===== src/rtl/mem_arbiter.sv =====
// mem_arbiter: shares one single-port memory between the instruction-fetch and
// data-access ports, one fixed-length access at a time, with a one-cycle ready pulse.
// Build option: define MEM_ARB_ROUND_ROBIN_EN to alternate grants on conflicts;
// without it the data side always wins a conflict.
module mem_arbiter #(
    parameter int unsigned WORD_SIZE   = 16,
    parameter int unsigned MEM_LATENCY = 2
) (
    input  logic                 clk,
    input  logic                 reset,
    input  logic                 i_req,
    input  logic                 i_we,
    input  logic [WORD_SIZE-1:0] i_addr,
    input  logic [WORD_SIZE-1:0] i_wdata,
    output logic [WORD_SIZE-1:0] i_rdata,
    output logic                 i_ready,
    input  logic                 d_req,
    input  logic                 d_we,
    input  logic [WORD_SIZE-1:0] d_addr,
    input  logic [WORD_SIZE-1:0] d_wdata,
    output logic [WORD_SIZE-1:0] d_rdata,
    output logic                 d_ready,
    output logic                 mem_read,
    output logic                 mem_write,
    output logic [WORD_SIZE-1:0] mem_addr,
    output logic [WORD_SIZE-1:0] mem_wdata,
    input  logic [WORD_SIZE-1:0] mem_rdata,
    output logic                 grant_d,
    output logic                 busy
);

    localparam int unsigned CNT_W = 4;

    typedef enum logic [1:0] {
        IDLE   = 2'd0,
        ACCESS = 2'd1,
        DONE   = 2'd2
    } state_t;

    state_t               state_q, state_d;
    logic [CNT_W-1:0]     cnt_q, cnt_d;
    logic                 we_q, we_d;
    logic [WORD_SIZE-1:0] addr_q, addr_d;
    logic [WORD_SIZE-1:0] wdata_q, wdata_d;
    logic                 grant_data_q, grant_data_d;
    logic                 mem_read_q, mem_read_d;
    logic                 mem_write_q, mem_write_d;
    logic                 i_ready_q, i_ready_d;
    logic                 d_ready_q, d_ready_d;
    logic [WORD_SIZE-1:0] i_rdata_q, i_rdata_d;
    logic [WORD_SIZE-1:0] d_rdata_q, d_rdata_d;
    logic                 busy_q, busy_d;
    logic                 pick_data;

`ifdef MEM_ARB_ROUND_ROBIN_EN
    logic last_d_q, last_d_d;

    // Conflict goes to the side not granted last time; pointer updates on every grant.
    always_comb begin
        pick_data = d_req && (!i_req || !last_d_q);
        last_d_d  = last_d_q;
        if (state_q == IDLE && (i_req || d_req)) begin
            last_d_d = pick_data;
        end
    end

    // Last-grant pointer, cleared to "instruction" so the first conflict grants data.
    always_ff @(posedge clk) begin
        if (reset) begin
            last_d_q <= 1'b0;
        end else begin
            last_d_q <= last_d_d;
        end
    end
`else
    // Fixed priority: data wins any conflict.
    always_comb begin
        pick_data = d_req;
    end
`endif

    // Next-state and registered-output computation for IDLE -> ACCESS -> DONE.
    always_comb begin
        state_d      = state_q;
        cnt_d        = cnt_q;
        we_d         = we_q;
        addr_d       = addr_q;
        wdata_d      = wdata_q;
        grant_data_d = grant_data_q;
        mem_read_d   = 1'b0;
        mem_write_d  = 1'b0;
        i_ready_d    = 1'b0;
        d_ready_d    = 1'b0;
        i_rdata_d    = i_rdata_q;
        d_rdata_d    = d_rdata_q;

        unique case (state_q)
            IDLE: begin
                if (i_req || d_req) begin
                    state_d      = ACCESS;
                    grant_data_d = pick_data;
                    we_d         = pick_data ? d_we    : i_we;
                    addr_d       = pick_data ? d_addr  : i_addr;
                    wdata_d      = pick_data ? d_wdata : i_wdata;
                    cnt_d        = CNT_W'(MEM_LATENCY - 1);
                    mem_read_d   = !we_d;
                    mem_write_d  = we_d;
                end
            end
            ACCESS: begin
                if (cnt_q == '0) begin
                    // Last strobe cycle: memory data is valid now.
                    state_d   = DONE;
                    i_ready_d = !grant_data_q;
                    d_ready_d = grant_data_q;
                    if (!we_q) begin
                        if (grant_data_q) begin
                            d_rdata_d = mem_rdata;
                        end else begin
                            i_rdata_d = mem_rdata;
                        end
                    end
                end else begin
                    cnt_d       = cnt_q - CNT_W'(1);
                    mem_read_d  = !we_q;
                    mem_write_d = we_q;
                end
            end
            DONE: begin
                // No arbitration here, so a still-held request is not served twice.
                state_d = IDLE;
            end
            default: begin
                state_d = IDLE;
            end
        endcase

        busy_d = (state_d != IDLE);
    end

    // State and output registers with synchronous reset; reset aborts any access.
    always_ff @(posedge clk) begin
        if (reset) begin
            state_q      <= IDLE;
            cnt_q        <= '0;
            we_q         <= 1'b0;
            addr_q       <= '0;
            wdata_q      <= '0;
            grant_data_q <= 1'b0;
            mem_read_q   <= 1'b0;
            mem_write_q  <= 1'b0;
            i_ready_q    <= 1'b0;
            d_ready_q    <= 1'b0;
            i_rdata_q    <= '0;
            d_rdata_q    <= '0;
            busy_q       <= 1'b0;
        end else begin
            state_q      <= state_d;
            cnt_q        <= cnt_d;
            we_q         <= we_d;
            addr_q       <= addr_d;
            wdata_q      <= wdata_d;
            grant_data_q <= grant_data_d;
            mem_read_q   <= mem_read_d;
            mem_write_q  <= mem_write_d;
            i_ready_q    <= i_ready_d;
            d_ready_q    <= d_ready_d;
            i_rdata_q    <= i_rdata_d;
            d_rdata_q    <= d_rdata_d;
            busy_q       <= busy_d;
        end
    end

    assign mem_read  = mem_read_q;
    assign mem_write = mem_write_q;
    assign mem_addr  = addr_q;
    assign mem_wdata = wdata_q;
    assign i_ready   = i_ready_q;
    assign d_ready   = d_ready_q;
    assign i_rdata   = i_rdata_q;
    assign d_rdata   = d_rdata_q;
    assign grant_d   = grant_data_q;
    assign busy      = busy_q;

endmodule


===== config.mk =====
export PLATFORM = asap7
export DESIGN_NAME = mem_arbiter
export DESIGN_NICKNAME = d
export VERILOG_FILES = /design/src/rtl/mem_arbiter.sv
export SDC_FILE = /design/constraint.sdc
export NUM_CORES = 1
export LEC_CHECK = 0
export BUFFER_PORTS_ARGS = -buffer_cell BUFx4_ASAP7_75t_R
export CORE_ASPECT_RATIO = 0.7
export CORE_MARGIN = 2
export CORE_UTILIZATION = 52
export CORNER = WC
export CTS_CLUSTER_SIZE = 10
export DETAILED_ROUTE_END_ITERATION = 10
export PLACE_DENSITY = 0.92
export SKIP_LAST_GASP = 1
export SLEW_MARGIN = 20
export SYNTH_ARGS = -nofsm -noshare
export SYNTH_HDL_FRONTEND = slang
export SYNTH_SLANG_ARGS = --single-unit

===== constraint.sdc =====
# times in ps, capacitances in fF
create_clock -name clk -period 520 [get_ports clk]
set_input_delay 78 -clock clk [delete_from_list [all_inputs] [get_ports clk]]
set_output_delay 78 -clock clk [all_outputs]
set_load 1 [all_outputs]

### After elaboration in Yosys (flattened, before gate mapping)

Index checks and enable logic that the tools add are counted.

* flip-flop bits (word level): 77
* input bits: 86
* logic and storage cells: 49

* $add $sub $neg: 1
* eq/ne operators: 3
* multiplexer cells: 15
* bitwise operators: 4
* reductions and logical operators: 13

Operators by type and width (count)
* 16-bit two-way mux: 2
* 4-bit two-way mux: 2
* 4-bit case mux with 2 select lines: 1
* 4-bit AND reduction: 2
* 1-bit two-way mux: 5
* 4-bit logical NOT: 1
* 2-bit two-way mux: 2
* 2-bit != test, second input constant: 2
* 1-bit inverter: 4
* 1-bit case mux with 2 select lines: 2
* 2-bit case mux with 2 select lines: 1
* 2-bit nonzero test: 2
* 4-bit by 1-bit subtractor with 4-bit output, second input constant: 1
* 1-bit logical NOT: 3
* 3-bit AND reduction: 1
* 3-bit OR reduction: 1
* 2-bit by 1-bit == test with 1-bit output, second input constant: 1
* 2-bit logical NOT: 1
* 2-bit AND reduction: 1
* 1-bit logical OR: 1

### Longest topological paths before layout

Gate-level depths: netlist (run 1).

* word-level depth: 4
* mapped depth: 6
* depth with buffers taken out: 4

### Least setup slack after synthesis (run 1)

OpenSTA, ideal clock, no wires.

* path kind: register to register
* start point: register cnt_q[2]
* end point: register i_rdata_q[0], in the netlist i_rdata[0]
* library setup time: 26.8 ps
* arrival time: 370.8 ps
* path slack: 122.4 ps
* stages on the path, launching flop included: 7
* buffers on the path: 2
* period minus slack after synthesis: 397.6 ps
* path through: DFFHQNx1 AND4x2 AND5x2 BUFx6f OR2x2 OA211x2 BUFx6f

* longest elaborated chain between the ends: 2

RTL lines
* start, declared: line 41 `logic [CNT_W-1:0] cnt_q, cnt_d;`
* start signal, assigned: line 159 `cnt_q <= cnt_d;`
* 4-bit logical NOT: line 111 `if (cnt_q == '0) begin`
* 4-bit AND reduction (no source line)
* end signal, assigned: line 168 `i_rdata_q <= i_rdata_d;`
* end, declared: line 50 `logic [WORD_SIZE-1:0] i_rdata_q, i_rdata_d;`

Every way passes these cells.
A chain may end at the register's enable or synchronous reset.

### Final worst setup path (run 1)

* start point: register cnt_q[2]
* end point: register d_rdata_q[10], in the netlist d_rdata[10]

* longest elaborated chain between the ends: 2

RTL lines
* 4-bit logical NOT: line 111
* 4-bit AND reduction (no source line)
* end signal, assigned: line 169 `d_rdata_q <= d_rdata_d;`
* end, declared: line 51 `logic [WORD_SIZE-1:0] d_rdata_q, d_rdata_d;`

Every way passes these cells.

==> results of run 1 <==
[synth_stat cells]
| cell | instances |
|---|---|
| AOI21x1_ASAP7_75t_R | 1 |
| AND4x2_ASAP7_75t_R | 3 |
| NOR2x1_ASAP7_75t_R | 1 |
| AOI211x1_ASAP7_75t_R | 34 |
| AND3x1_ASAP7_75t_R | 3 |
| INVx3_ASAP7_75t_R | 1 |
| BUFx6f_ASAP7_75t_R | 24 |
| OR3x1_ASAP7_75t_R | 2 |
| NAND2x2_ASAP7_75t_R | 2 |
| OAI21x1_ASAP7_75t_R | 2 |
| BUFx2_ASAP7_75t_R | 38 |
| INVx1_ASAP7_75t_R | 108 |
| AND5x1_ASAP7_75t_R | 2 |
| OR4x1_ASAP7_75t_R | 1 |
| AND4x1_ASAP7_75t_R | 1 |
| OA211x2_ASAP7_75t_R | 67 |
| AND2x2_ASAP7_75t_R | 4 |
| INVx2_ASAP7_75t_R | 1 |
| OR4x2_ASAP7_75t_R | 1 |
| DFFHQNx1_ASAP7_75t_R | 77 |
| OR2x2_ASAP7_75t_R | 32 |
| NAND2x1_ASAP7_75t_R | 37 |
| BUFx3_ASAP7_75t_R | 1 |
| OA21x2_ASAP7_75t_R | 4 |
| AND5x2_ASAP7_75t_R | 2 |
[sequential cells by signal, summed over array words and instances (netlist names)]
name	cells
d_rdata	16
state_q	2
d_ready	1
we_q	1
mem_addr	16
busy	1
grant_d	1
i_ready	1
mem_write	1
cnt_q	4
mem_wdata	16
mem_read	1
i_rdata	16
[power breakdown]
part	internal (mW)	switching, mW	leakage (nW)
registers	0.159	0.00773	209
clock network	0.0854	0.0486	56.0
logic	0.0586	0.0405	721
total	0.303	0.0969	986
[per-stage QoR]
stage	utilization [%]	setup slack (ps)	power (mW)
after floorplan	-	122	0.240
after global placement	66.1	129	0.271
after detailed placement	66.1	123	0.273
after CTS	68.8	121	0.403
after global routing	68.8	108	0.412
final	68.8	116	0.400
[cell type report]
class                           count  area share, %
Clock buffer                       15           3.85
Inverter                          110           6.79
Multi-Input combinational cell    199           32.5
Tap cell                           62           2.53
Clock inverter                      1          0.102
Timing Repair Buffer              161           22.9
Sequential cell                    77           31.4
[cell families after synthesis]
| family | share of synthesized area [%] |
|---|---|
| compound gates | 25.5 |
| flops | 39.5 |
| simple gates | 15.3 |
| buf+inv | 19.7 |
[critical path: cells and delay by family (launching register included)]
family          cells  cell delay (ps)
simple gates        3              232
flops               1              108
compound gates      1               38
[routing by layer]
metal,vias to the layer above,track usage (%),routed length (um)
M4,116,4.07,156
M6,0,0,0
M3,263,14.1,588
M5,0,4.73,129
M1,1633,-,-
M7,-,0,0
M2,1985,14.4,429
[worst paths after layout]
path / start / end / cells past startpoint
worst min register to register: mem_addr[4] / mem_addr[4] / 1
worst max register to register: cnt_q[2] / d_rdata[10] / 4
worst max-delay path: cnt_q[2] / d_rdata[10] / 4
worst min-delay path: reset / cnt_q[2] / 2
[cells in the final DEF (no fill, tap or decap)]
| cell | count |
|---|---|
| OR4x1_ASAP7_75t_R | 1 |
| BUFx4f_ASAP7_75t_R | 1 |
| AND5x1_ASAP7_75t_R | 2 |
| INVx3_ASAP7_75t_R | 2 |
| OA211x2_ASAP7_75t_R | 67 |
| OAI21x1_ASAP7_75t_R | 2 |
| BUFx10_ASAP7_75t_R | 2 |
| INVx1_ASAP7_75t_R | 108 |
| BUFx2_ASAP7_75t_R | 4 |
| AOI211x1_ASAP7_75t_R | 34 |
| AND5x2_ASAP7_75t_R | 2 |
| OR3x1_ASAP7_75t_R | 2 |
| INVx2_ASAP7_75t_R | 1 |
| OR4x2_ASAP7_75t_R | 1 |
| AND4x2_ASAP7_75t_R | 3 |
| NAND2x2_ASAP7_75t_R | 2 |
| NOR2x1_ASAP7_75t_R | 1 |
| AND2x2_ASAP7_75t_R | 4 |
| AND3x1_ASAP7_75t_R | 3 |
| AOI21x1_ASAP7_75t_R | 1 |
| BUFx4_ASAP7_75t_R | 164 |
| NAND2x1_ASAP7_75t_R | 37 |
| OA21x2_ASAP7_75t_R | 4 |
| BUFx24_ASAP7_75t_R | 3 |
| AND4x1_ASAP7_75t_R | 1 |
| DFFHQNx1_ASAP7_75t_R | 77 |
| OR2x2_ASAP7_75t_R | 32 |
| BUFx5_ASAP7_75t_R | 2 |
==> results.json, run 1 <==
{
  "gpl.final_weighted_congestion": 0.560,
  "routed_wl_um": 1300,
  "nets_final": 644,
  "period_share_pct": 77.8,
  "area_growth_pct": 25.7,
  "timing.setup.tns_ps": 0,
  "die_width_um": 16.5,
  "drt_drc_violations_left": 0,
  "core-area_um2": 104,
  "crit_arrival_ps": 475,
  "clock_path_buffers": 2,
  "max_freq_ghz": 2.47,
  "placedInstanceArea_um2": 68.7,
  "slowest_delay_ps": 108,
  "ctsHoldBuffers": 0,
  "cts-buffers-inserted": 9,
  "ant_nets": 0,
  "wl_per_cell_um": 2.09,
  "layout-drive-gt1-share_pct": 52.2,
  "slew_violations": 0,
  "drt-pass1-iter-count": 4,
  "post-place-cells": 609,
  "cp_max_fo": 16,
  "detailed_router_s_first_iteration_violation_count": 75,
  "fill_cells": 551,
  "post_cts_resized": 0,
  "yosys_warnings": 1,
  "synthDistinctLibCells": 25,
  "run_status": "complete, no violations",
  "critical_path.endpoint_type": "flop",
  "netlist_area_um2": 56.9,
  "layout.cell_area.non_filler_um2": 71.5,
  "layout.area.seq_um2": 22.5,
  "power.static_leakage_nw": 986,
  "sequential_cell_area_fraction_in_the_yosys_report_pct": 39.5,
  "dp_hpwl_um": 1070,
  "std_cell_rows": 31,
  "fin_skew_ps": 5.88,
  "worst-setup-path-type": "flop to flop",
  "critical_path_required_ps": 591,
  "setup_viol": 0,
  "synth_largest_type_area_fraction_pct": 39.5,
  "chipHeight_um": 12.8,
  "clk_pin_slew_ps": 37,
  "buffer_ports.inserted": 155,
  "p_per_area_nw_per_um2": 5600,
  "post_synth_main_area_contributors": "DFFHQNx1_ASAP7_75t_R 39%, OA211x2_ASAP7_75t_R 14%, AOI211x1_ASAP7_75t_R 10%",
  "io_pins": 156,
  "clk_sinks": 77,
  "post_synth.cell_area_avg_um2": 0.127,
  "initial_utilization_pct": 54.7,
  "synth-seq-cells": 77,
  "syn-num-nets": 535,
  "peakVddDrop_uv": 2240,
  "vias_in_the_first_global_route": 3951,
  "finalHoldViolCount": 0,
  "timing.hold.worst.class": "input pin to flop",
  "worst_path_cell_chain": "AND4x2, AND5x2, OR2x2, OA211x2",
  "number_of_standard_cells_after_synthesis": 449,
  "floorplan.die_area_um2": 210,
  "setup_buffers_after_cts": 0,
  "non_filler_cells_final": 625,
  "grt_first_pass_wirelength_um": 2020,
  "globalRouteOverflowTotal": 0,
  "relSlewSlack_pct": 39.6,
  "synth_top_cell_by_area": "DFFHQNx1_ASAP7_75t_R",
  "maximum_number_of_pins_on_one_net_before_global_route_repair": 69,
  "vias": 3997,
  "antenna-diode-count": 0,
  "cts_root_buffer": "BUFx4_ASAP7_75t_R",
  "htreeDepth": 3,
  "global_route.usage.total_pct": 7.54,
  "clk-insertion-delay-late_ps": 92,
  "period_needed_ps": 404,
  "routed_via_density": 6.40,
  "regToRegSetupSlack_ps": 116,
  "fin_worst_hold_slack_ps": 29.6,
  "highest_delay_cell_along_the_critical_path": "DFFHQNx1_ASAP7_75t_R",
  "multiInputGateArea_um2": 23.2,
  "worstMarginPinSlew_ps": 193,
  "grt_setup_unrepaired": "no",
  "max_cap_violations": 0,
  "cts_tree": "done",
  "start_kind": "flop"
}
Note: power is estimated with default switching activity, not from simulation.
==> run 2: changes to the inputs <==
--- a/config.mk
+++ b/config.mk
@@ -5,14 +5,15 @@
 export SDC_FILE = /design/constraint.sdc
 export NUM_CORES = 1
 export LEC_CHECK = 0
+export ABC_AREA = 1
 export BUFFER_PORTS_ARGS = -buffer_cell BUFx4_ASAP7_75t_R
 export CORE_ASPECT_RATIO = 0.7
 export CORE_MARGIN = 2
-export CORE_UTILIZATION = 52
+export CORE_UTILIZATION = 46
 export CORNER = WC
 export CTS_CLUSTER_SIZE = 10
 export DETAILED_ROUTE_END_ITERATION = 10
-export PLACE_DENSITY = 0.92
+export PLACE_DENSITY = 0.87
 export SKIP_LAST_GASP = 1
 export SLEW_MARGIN = 20
 export SYNTH_ARGS = -nofsm -noshare
==> constraint.sdc (replaced) <==
# times in ps, capacitances in fF
create_clock -name clk -period 352 [get_ports clk]
set_input_delay 52.8 -clock clk [delete_from_list [all_inputs] [get_ports clk]]
set_output_delay 52.8 -clock clk [all_outputs]
set_load 1 [all_outputs]
==> results.json, run 2 <==
{
  "std_cell_rows": 33,
  "detailed_router_s_first_iteration_violation_count": 77,
  "chipHeight_um": 13.2,
  "synth.most_common_cell": "INVx1_ASAP7_75t_R",
  "relSlewSlack_pct": 25.8,
  "global_route.usage.total_pct": 7.39,
  "drt_drc_violations_left": 0,
  "syn-num-nets": 541,
  "cts_root_buffer": "BUFx4_ASAP7_75t_R",
  "setup_viol": 0,
  "wl_per_cell_um": 1.98,
  "ant_nets": 0,
  "htreeDepth": 3,
  "final_core_util_pct": 65.6,
  "globalRouteOverflowTotal": 0,
  "nets_final": 712,
  "gpl.final_weighted_congestion": 0.544,
  "layout.cells.most_common": "BUFx4_ASAP7_75t_R",
  "post-place-cells": 668,
  "dp_hpwl_um": 1120,
  "worst-setup-path-type": "flop to flop",
  "critical_path.top_delay_family": "simple AND/OR/NAND/NOR gates",
  "synthFlopType": "DFFHQNx1_ASAP7_75t_R",
  "run_status": "complete, no violations",
  "layout-drive-gt1-share_pct": 53.2,
  "clk_sinks": 77,
  "period_needed_ps": 346,
  "period_share_pct": 98.3,
  "synthArstFlopShare_pct": 0,
  "power.static_leakage_nw": 1100,
  "netlist_area_um2": 56.2,
  "power.share.switching_pct": 29.1,
  "synth-seq-cells": 77,
  "fill_cells": 603,
  "timing.critical_path.buf_inv": 1,
  "crit_arrival_ps": 429,
  "number_of_standard_cells_after_synthesis": 455,
  "io_pins": 156,
  "die_width_um": 17.2,
  "drt-pass1-iter-count": 3,
  "initial_utilization_pct": 48.0,
  "floorplan.die_area_um2": 228,
  "area_growth_pct": 36.6,
  "timing.hold.worst.class": "input pin to flop",
  "vias": 4372,
  "p_per_area_nw_per_um2": 7300,
  "clk_pin_slew_ps": 35,
  "grt_first_pass_wirelength_um": 2170,
  "buffer_ports.inserted": 155,
  "slew_violations": 0,
  "synth_common_cells": "78 x INVx1_ASAP7_75t_R, 77 x DFFHQNx1_ASAP7_75t_R, 71 x OA21x2_ASAP7_75t_R, 37 x AOI21x1_ASAP7_75t_R, 36 x AND2x2_ASAP7_75t_R",
  "synth_largest_type_area_fraction_pct": 40.0,
  "clock_path_buffers": 2,
  "antenna-diode-count": 0,
  "cts_tree": "done",
  "regToRegSetupSlack_ps": 6,
  "non_filler_cells_final": 696,
  "pwr-share-comb_pct": 34.4,
  "vias_in_the_first_global_route": 4238,
  "core-area_um2": 117,
  "post_synth.cell_area_avg_um2": 0.123,
  "yosys_warnings": 1,
  "fin_skew_ps": 5.72,
  "intPower_uw": 396,
  "peakVddDrop_uv": 2570,
  "start_kind": "flop",
  "routed_via_density": 6.28,
  "max_cap_violations": 0,
  "worst_path_cell_chain": "NAND2x1, NOR2x2, NAND3x2, NOR2x2, BUFx6f, NAND2x1, AOI21x1",
  "post_synth_main_area_contributors": "DFFHQNx1_ASAP7_75t_R 40%, OA21x2_ASAP7_75t_R 13%, AOI21x1_ASAP7_75t_R 7.7%",
  "worstMarginPinSlew_ps": 237,
  "finalHoldViolCount": 0,
  "cts-buffers-inserted": 9,
  "max_freq_ghz": 2.89,
  "synthDistinctLibCells": 21,
  "cp_max_fo": 10,
  "clk-insertion-delay-late_ps": 91,
  "netSwitchingPower_uw": 163,
  "synth_top_cell_by_area": "DFFHQNx1_ASAP7_75t_R",
  "slowest_delay_ps": 90,
  "layout_common_cells": "164 x BUFx4_ASAP7_75t_R, 76 x DFFHQNx1_ASAP7_75t_R, 75 x INVx1_ASAP7_75t_R",
  "share_seq_of_total_power_pct": 43.5,
  "critical_path.endpoint_type": "flop",
  "sequential_cell_area_fraction_in_the_yosys_report_pct": 40.0,
  "critical_path_required_ps": 435,
  "pwr-share-clk_pct": 22.1,
  "highest_delay_cell_along_the_critical_path": "DFFHQNx1_ASAP7_75t_R",
  "maximum_number_of_pins_on_one_net_before_global_route_repair": 37,
  "routed_wl_um": 1380
}
-- run 2: cell types whose count changed in the layout (fill, tap and decap cells not counted), moves of 33 or more --
cell                  delta
OA211x2_ASAP7_75t_R     -67
OA21x2_ASAP7_75t_R      +67
AOI21x1_ASAP7_75t_R     +36
AO21x1_ASAP7_75t_R      +34
AOI211x1_ASAP7_75t_R    -34
INVx1_ASAP7_75t_R       -33
-- run 2: repair_timing --
action                     CTS  global route
pin swaps                    0             2
setup endpoints to repair   29            33
hold endpoints to repair     3             5
setup buffers                0             5
hold buffers                 3             5
resized for setup            4             5
-- run 2: layout make-up --
| class | instances | area, um2 | share of cell area (%) |
|---|---|---|---|
| flip-flops and latches | 77 | 22.5 | 29.3 |
| repair buffers | 191 | 19.6 | 25.5 |
| inverters | 79 | 3.56 | 4.64 |
| clock inverters | 3 | 0.219 | 0.285 |
| well taps | 66 | 1.92 | 2.51 |
| multi-input cells | 268 | 27.6 | 36.0 |
| clock buffers | 12 | 1.36 | 1.77 |
-- run 2: worst paths after layout --
| check | end | depth (start not counted) | startpoint |
|---|---|---|---|
| setup / recovery | d_rdata[2] | 7 | cnt_q[3] |
| hold / removal | d_rdata[10] | 3 | mem_rdata[10] |
| setup reg to reg | d_rdata[2] | 7 | cnt_q[3] |
| hold reg to reg | i_rdata[11] | 3 | i_rdata[11] |
-- run 2: cells by family after synthesis --
logic type / Yosys count / share of synthesized area (%)
AO/OA/AOI/OAI: 177 / 33.2
buffers and inverters: 110 / 10.8
AND/OR/NAND/NOR: 91 / 16.0
flip-flops: 77 / 40.0
-- run 2: per-stage QoR --
stage               cell area (um2)  hold slack, ps  total power [mW]  TNS, ps  setup slack [ps]
CTS                            75.7           0.161             0.560    -6.55             -6.55
global placement               73.8            92.8             0.438        0              5.60
global route                   76.7            1.05             0.580    -12.4             -3.24
floorplan                      56.2            59.3             0.370    -36.1             -3.35
detailed placement             73.8            93.5             0.440        0             0.991
finish                         76.7            6.88             0.560        0              5.95
-- run 2: worst min-delay path, cell delays in order --
cell and delay, ps:
BUFx4_ASAP7_75t_R 37, NAND2x2_ASAP7_75t_R 18, AOI21x1_ASAP7_75t_R 12
-- run 2: layer usage --
metal | vias up | track usage [%] | wire [um]
M1 | 1780 | - | -
M2 | 2191 | 14.2 | 487
M3 | 294 | 13.5 | 595
M4 | 107 | 5.22 | 196
M5 | 0 | 3.58 | 101
M6 | 0 | 0 | 0
M7 | - | 0 | 0
-- run 2: power groups by stage --
stage,combinational [mW],clock [mW],sequential (mW)
floorplan,0.119,0,0.251
global placement,0.186,0,0.252
detailed placement,0.188,0,0.252
CTS,0.190,0.126,0.244
global route,0.203,0.132,0.245
finish,0.193,0.124,0.244
==> run 3: changes to the inputs <==
--- a/config.mk
+++ b/config.mk
@@ -7,9 +7,11 @@
 export LEC_CHECK = 0
 export ABC_AREA = 1
 export BUFFER_PORTS_ARGS = -buffer_cell BUFx4_ASAP7_75t_R
+export CELL_PAD_IN_SITES_DETAIL_PLACEMENT = 1
+export CELL_PAD_IN_SITES_GLOBAL_PLACEMENT = 2
 export CORE_ASPECT_RATIO = 0.7
 export CORE_MARGIN = 2
-export CORE_UTILIZATION = 46
+export CORE_UTILIZATION = 28
 export CORNER = WC
 export CTS_CLUSTER_SIZE = 10
 export DETAILED_ROUTE_END_ITERATION = 10
==> results.json, run 3 (synthesis gave the netlist of run 2 again) <==
{
  "critical_path_required_ps": 439,
  "die_width_um": 20.9,
  "cts_root_buffer": "BUFx4_ASAP7_75t_R",
  "hold_end": "d_rdata[15]",
  "intPower_uw": 455,
  "max_freq_ghz": 2.83,
  "crit_arrival_ps": 440,
  "nets_final": 719,
  "slew_violations": 0,
  "multiInputGateArea_um2": 27.6,
  "peakVddDrop_uv": 2650,
  "layout.area.seq_um2": 22.5,
  "pwr-share-comb_pct": 31.3,
  "violations": "setup timing",
  "layout-drive-gt1-share_pct": 53.6,
  "vias_in_the_first_global_route": 4632,
  "timing.setup.tns_ps": -0.996,
  "period_needed_ps": 353,
  "netSwitchingPower_uw": 172,
  "finalHoldViolCount": 0,
  "start_kind": "flop",
  "run_status": "finished with violations",
  "relSlewSlack_pct": 48.4,
  "share_seq_of_total_power_pct": 38.7,
  "p_per_area_nw_per_um2": 7960,
  "worst-setup-path-type": "flop to flop",
  "wl_per_cell_um": 2.19,
  "clk_sinks": 77,
  "drt_drc_violations_left": 0,
  "grt_setup_unrepaired": "yes",
  "power.static_leakage_nw": 1130,
  "routed_via_density": 6.20,
  "crit-reg2reg-capture": "d_rdata[4]",
  "io_pins": 156,
  "regToRegStartpoint": "cnt_q[2]",
  "max_cap_violations": 0,
  "power.share.switching_pct": 27.4,
  "area_growth_pct": 40.4,
  "buffer_ports.inserted": 155,
  "std_cell_rows": 43,
  "dp_hpwl_um": 1270,
  "clk-insertion-delay-late_ps": 94,
  "critical_path.endpoint_type": "flop",
  "layout.cells.most_common": "BUFx4_ASAP7_75t_R",
  "floorplan.die_area_um2": 332,
  "worstMarginPinSlew_ps": 165,
  "timing.hold.worst.class": "input pin to flop",
  "report.power.total_uw": 627,
  "worstHoldPathCells": 3,
  "clock_path_buffers": 2,
  "routed_wl_um": 1590,
  "gpl.final_weighted_congestion": 0.523,
  "antenna-diode-count": 0,
  "grt_first_pass_wirelength_um": 2440,
  "globalRouteOverflowTotal": 0,
  "global_route.usage.total_pct": 5.82,
  "initial_utilization_pct": 28.7,
  "detailed_router_s_first_iteration_violation_count": 80,
  "cp_max_fo": 11,
  "maximum_number_of_pins_on_one_net_before_global_route_repair": 37,
  "ant_nets": 0,
  "fin_worst_hold_slack_ps": 5.40,
  "regToRegSetupSlack_ps": -1,
  "chipHeight_um": 15.8,
  "clk_pin_slew_ps": 37,
  "setup_viol": 1,
  "drt-pass1-iter-count": 4,
  "non_filler_cells_final": 724,
  "fill_cells": 1237,
  "cts-buffers-inserted": 9,
  "htreeDepth": 3,
  "timing.final.ws_setup_ps": -0.996,
  "worst-r2r-cell-count": 7,
  "layout_common_cells": "164 x BUFx4_ASAP7_75t_R, 76 x INVx1_ASAP7_75t_R, 76 x DFFHQNx1_ASAP7_75t_R",
  "core-area_um2": 196,
  "period_share_pct": 100,
  "hold_path.startpoint": "mem_rdata[15]",
  "vias": 4489,
  "post-place-cells": 689,
  "cts_tree": "done",
  "fin_skew_ps": 6.04,
  "pwr-share-clk_pct": 30.0
}
-- run 3: repair_timing --
item	CTS	global route
pin swaps	0	6
hold buffers	8	4
hold endpoints to repair	8	5
resized for setup	3	7
gates cloned	0	0
setup endpoints to repair	9	25
setup buffers	1	6
-- run 3: power groups by stage --
stage                     registers [mW]  logic [mW]  clock network, mW
after floorplan                    0.251       0.119                  0
after CTS                          0.243       0.195              0.192
after detailed placement           0.252       0.192                  0
final                              0.243       0.196              0.188
after global routing               0.244       0.208              0.196
after global placement             0.252       0.189                  0
-- run 3: stage by stage --
step	setup WS [ps]	instance area (um2)	utilization, %
2_1_floorplan	-3.35	56.2	-
3_3_place_gp	17.2	74.4	38.1
3_5_place_dp	3.90	74.4	38.1
4_1_cts	2.42	77.8	39.8
5_1_grt	-10.4	78.8	40.3
6_report	-0.996	78.8	40.3
-- run 3: per-layer routing --
| metal | wire (um) | share of wire, % | track usage, % |
|---|---|---|---|
| M7 | 0 | 0 | 0 |
| M2 | 596 | 38 | 11.5 |
| M6 | 0 | 0 | 0 |
| M5 | 132 | 8.3 | 2.73 |
| M4 | 154 | 9.7 | 3.31 |
| M3 | 702 | 44 | 11.1 |
-- run 3: worst max-delay path by stage --
stage / to / cells past startpoint / from / slack (ps)
6_report: d_rdata[4] / 7 / cnt_q[2] / -1
5_1_grt: d_rdata[4] / 7 / cnt_q[2] / -10
4_1_cts: d_rdata[10] / 6 / cnt_q[3] / 2
3_5_place_dp: d_rdata[13] / 6 / cnt_q[3] / 4
3_3_place_gp: d_rdata[13] / 6 / cnt_q[3] / 17
2_1_floorplan: d_rdata[12] / 7 / cnt_q[2] / -3
-- run 3: layout make-up --
cell class | instances | area share (%)
Clock buffer | 15 | 3.20
Multi-Input combinational cell | 268 | 35.0
Tap cell | 86 | 3.18
Timing Repair Buffer | 198 | 25.5
Inverter | 79 | 4.48
Sequential cell | 77 | 28.5
Clock inverter | 1 | 0.129
-- run 3: critical path, stage by stage, from the launching register on --
cell and delay (ps):
DFFHQNx1_ASAP7_75t_R 93, NAND2x1_ASAP7_75t_R 41, NOR2x2_ASAP7_75t_R 34, NAND3x2_ASAP7_75t_R 51, NOR2x2_ASAP7_75t_R 41, BUFx12f_ASAP7_75t_R 41, NAND2x1_ASAP7_75t_R 25, AOI21x1_ASAP7_75t_R 17
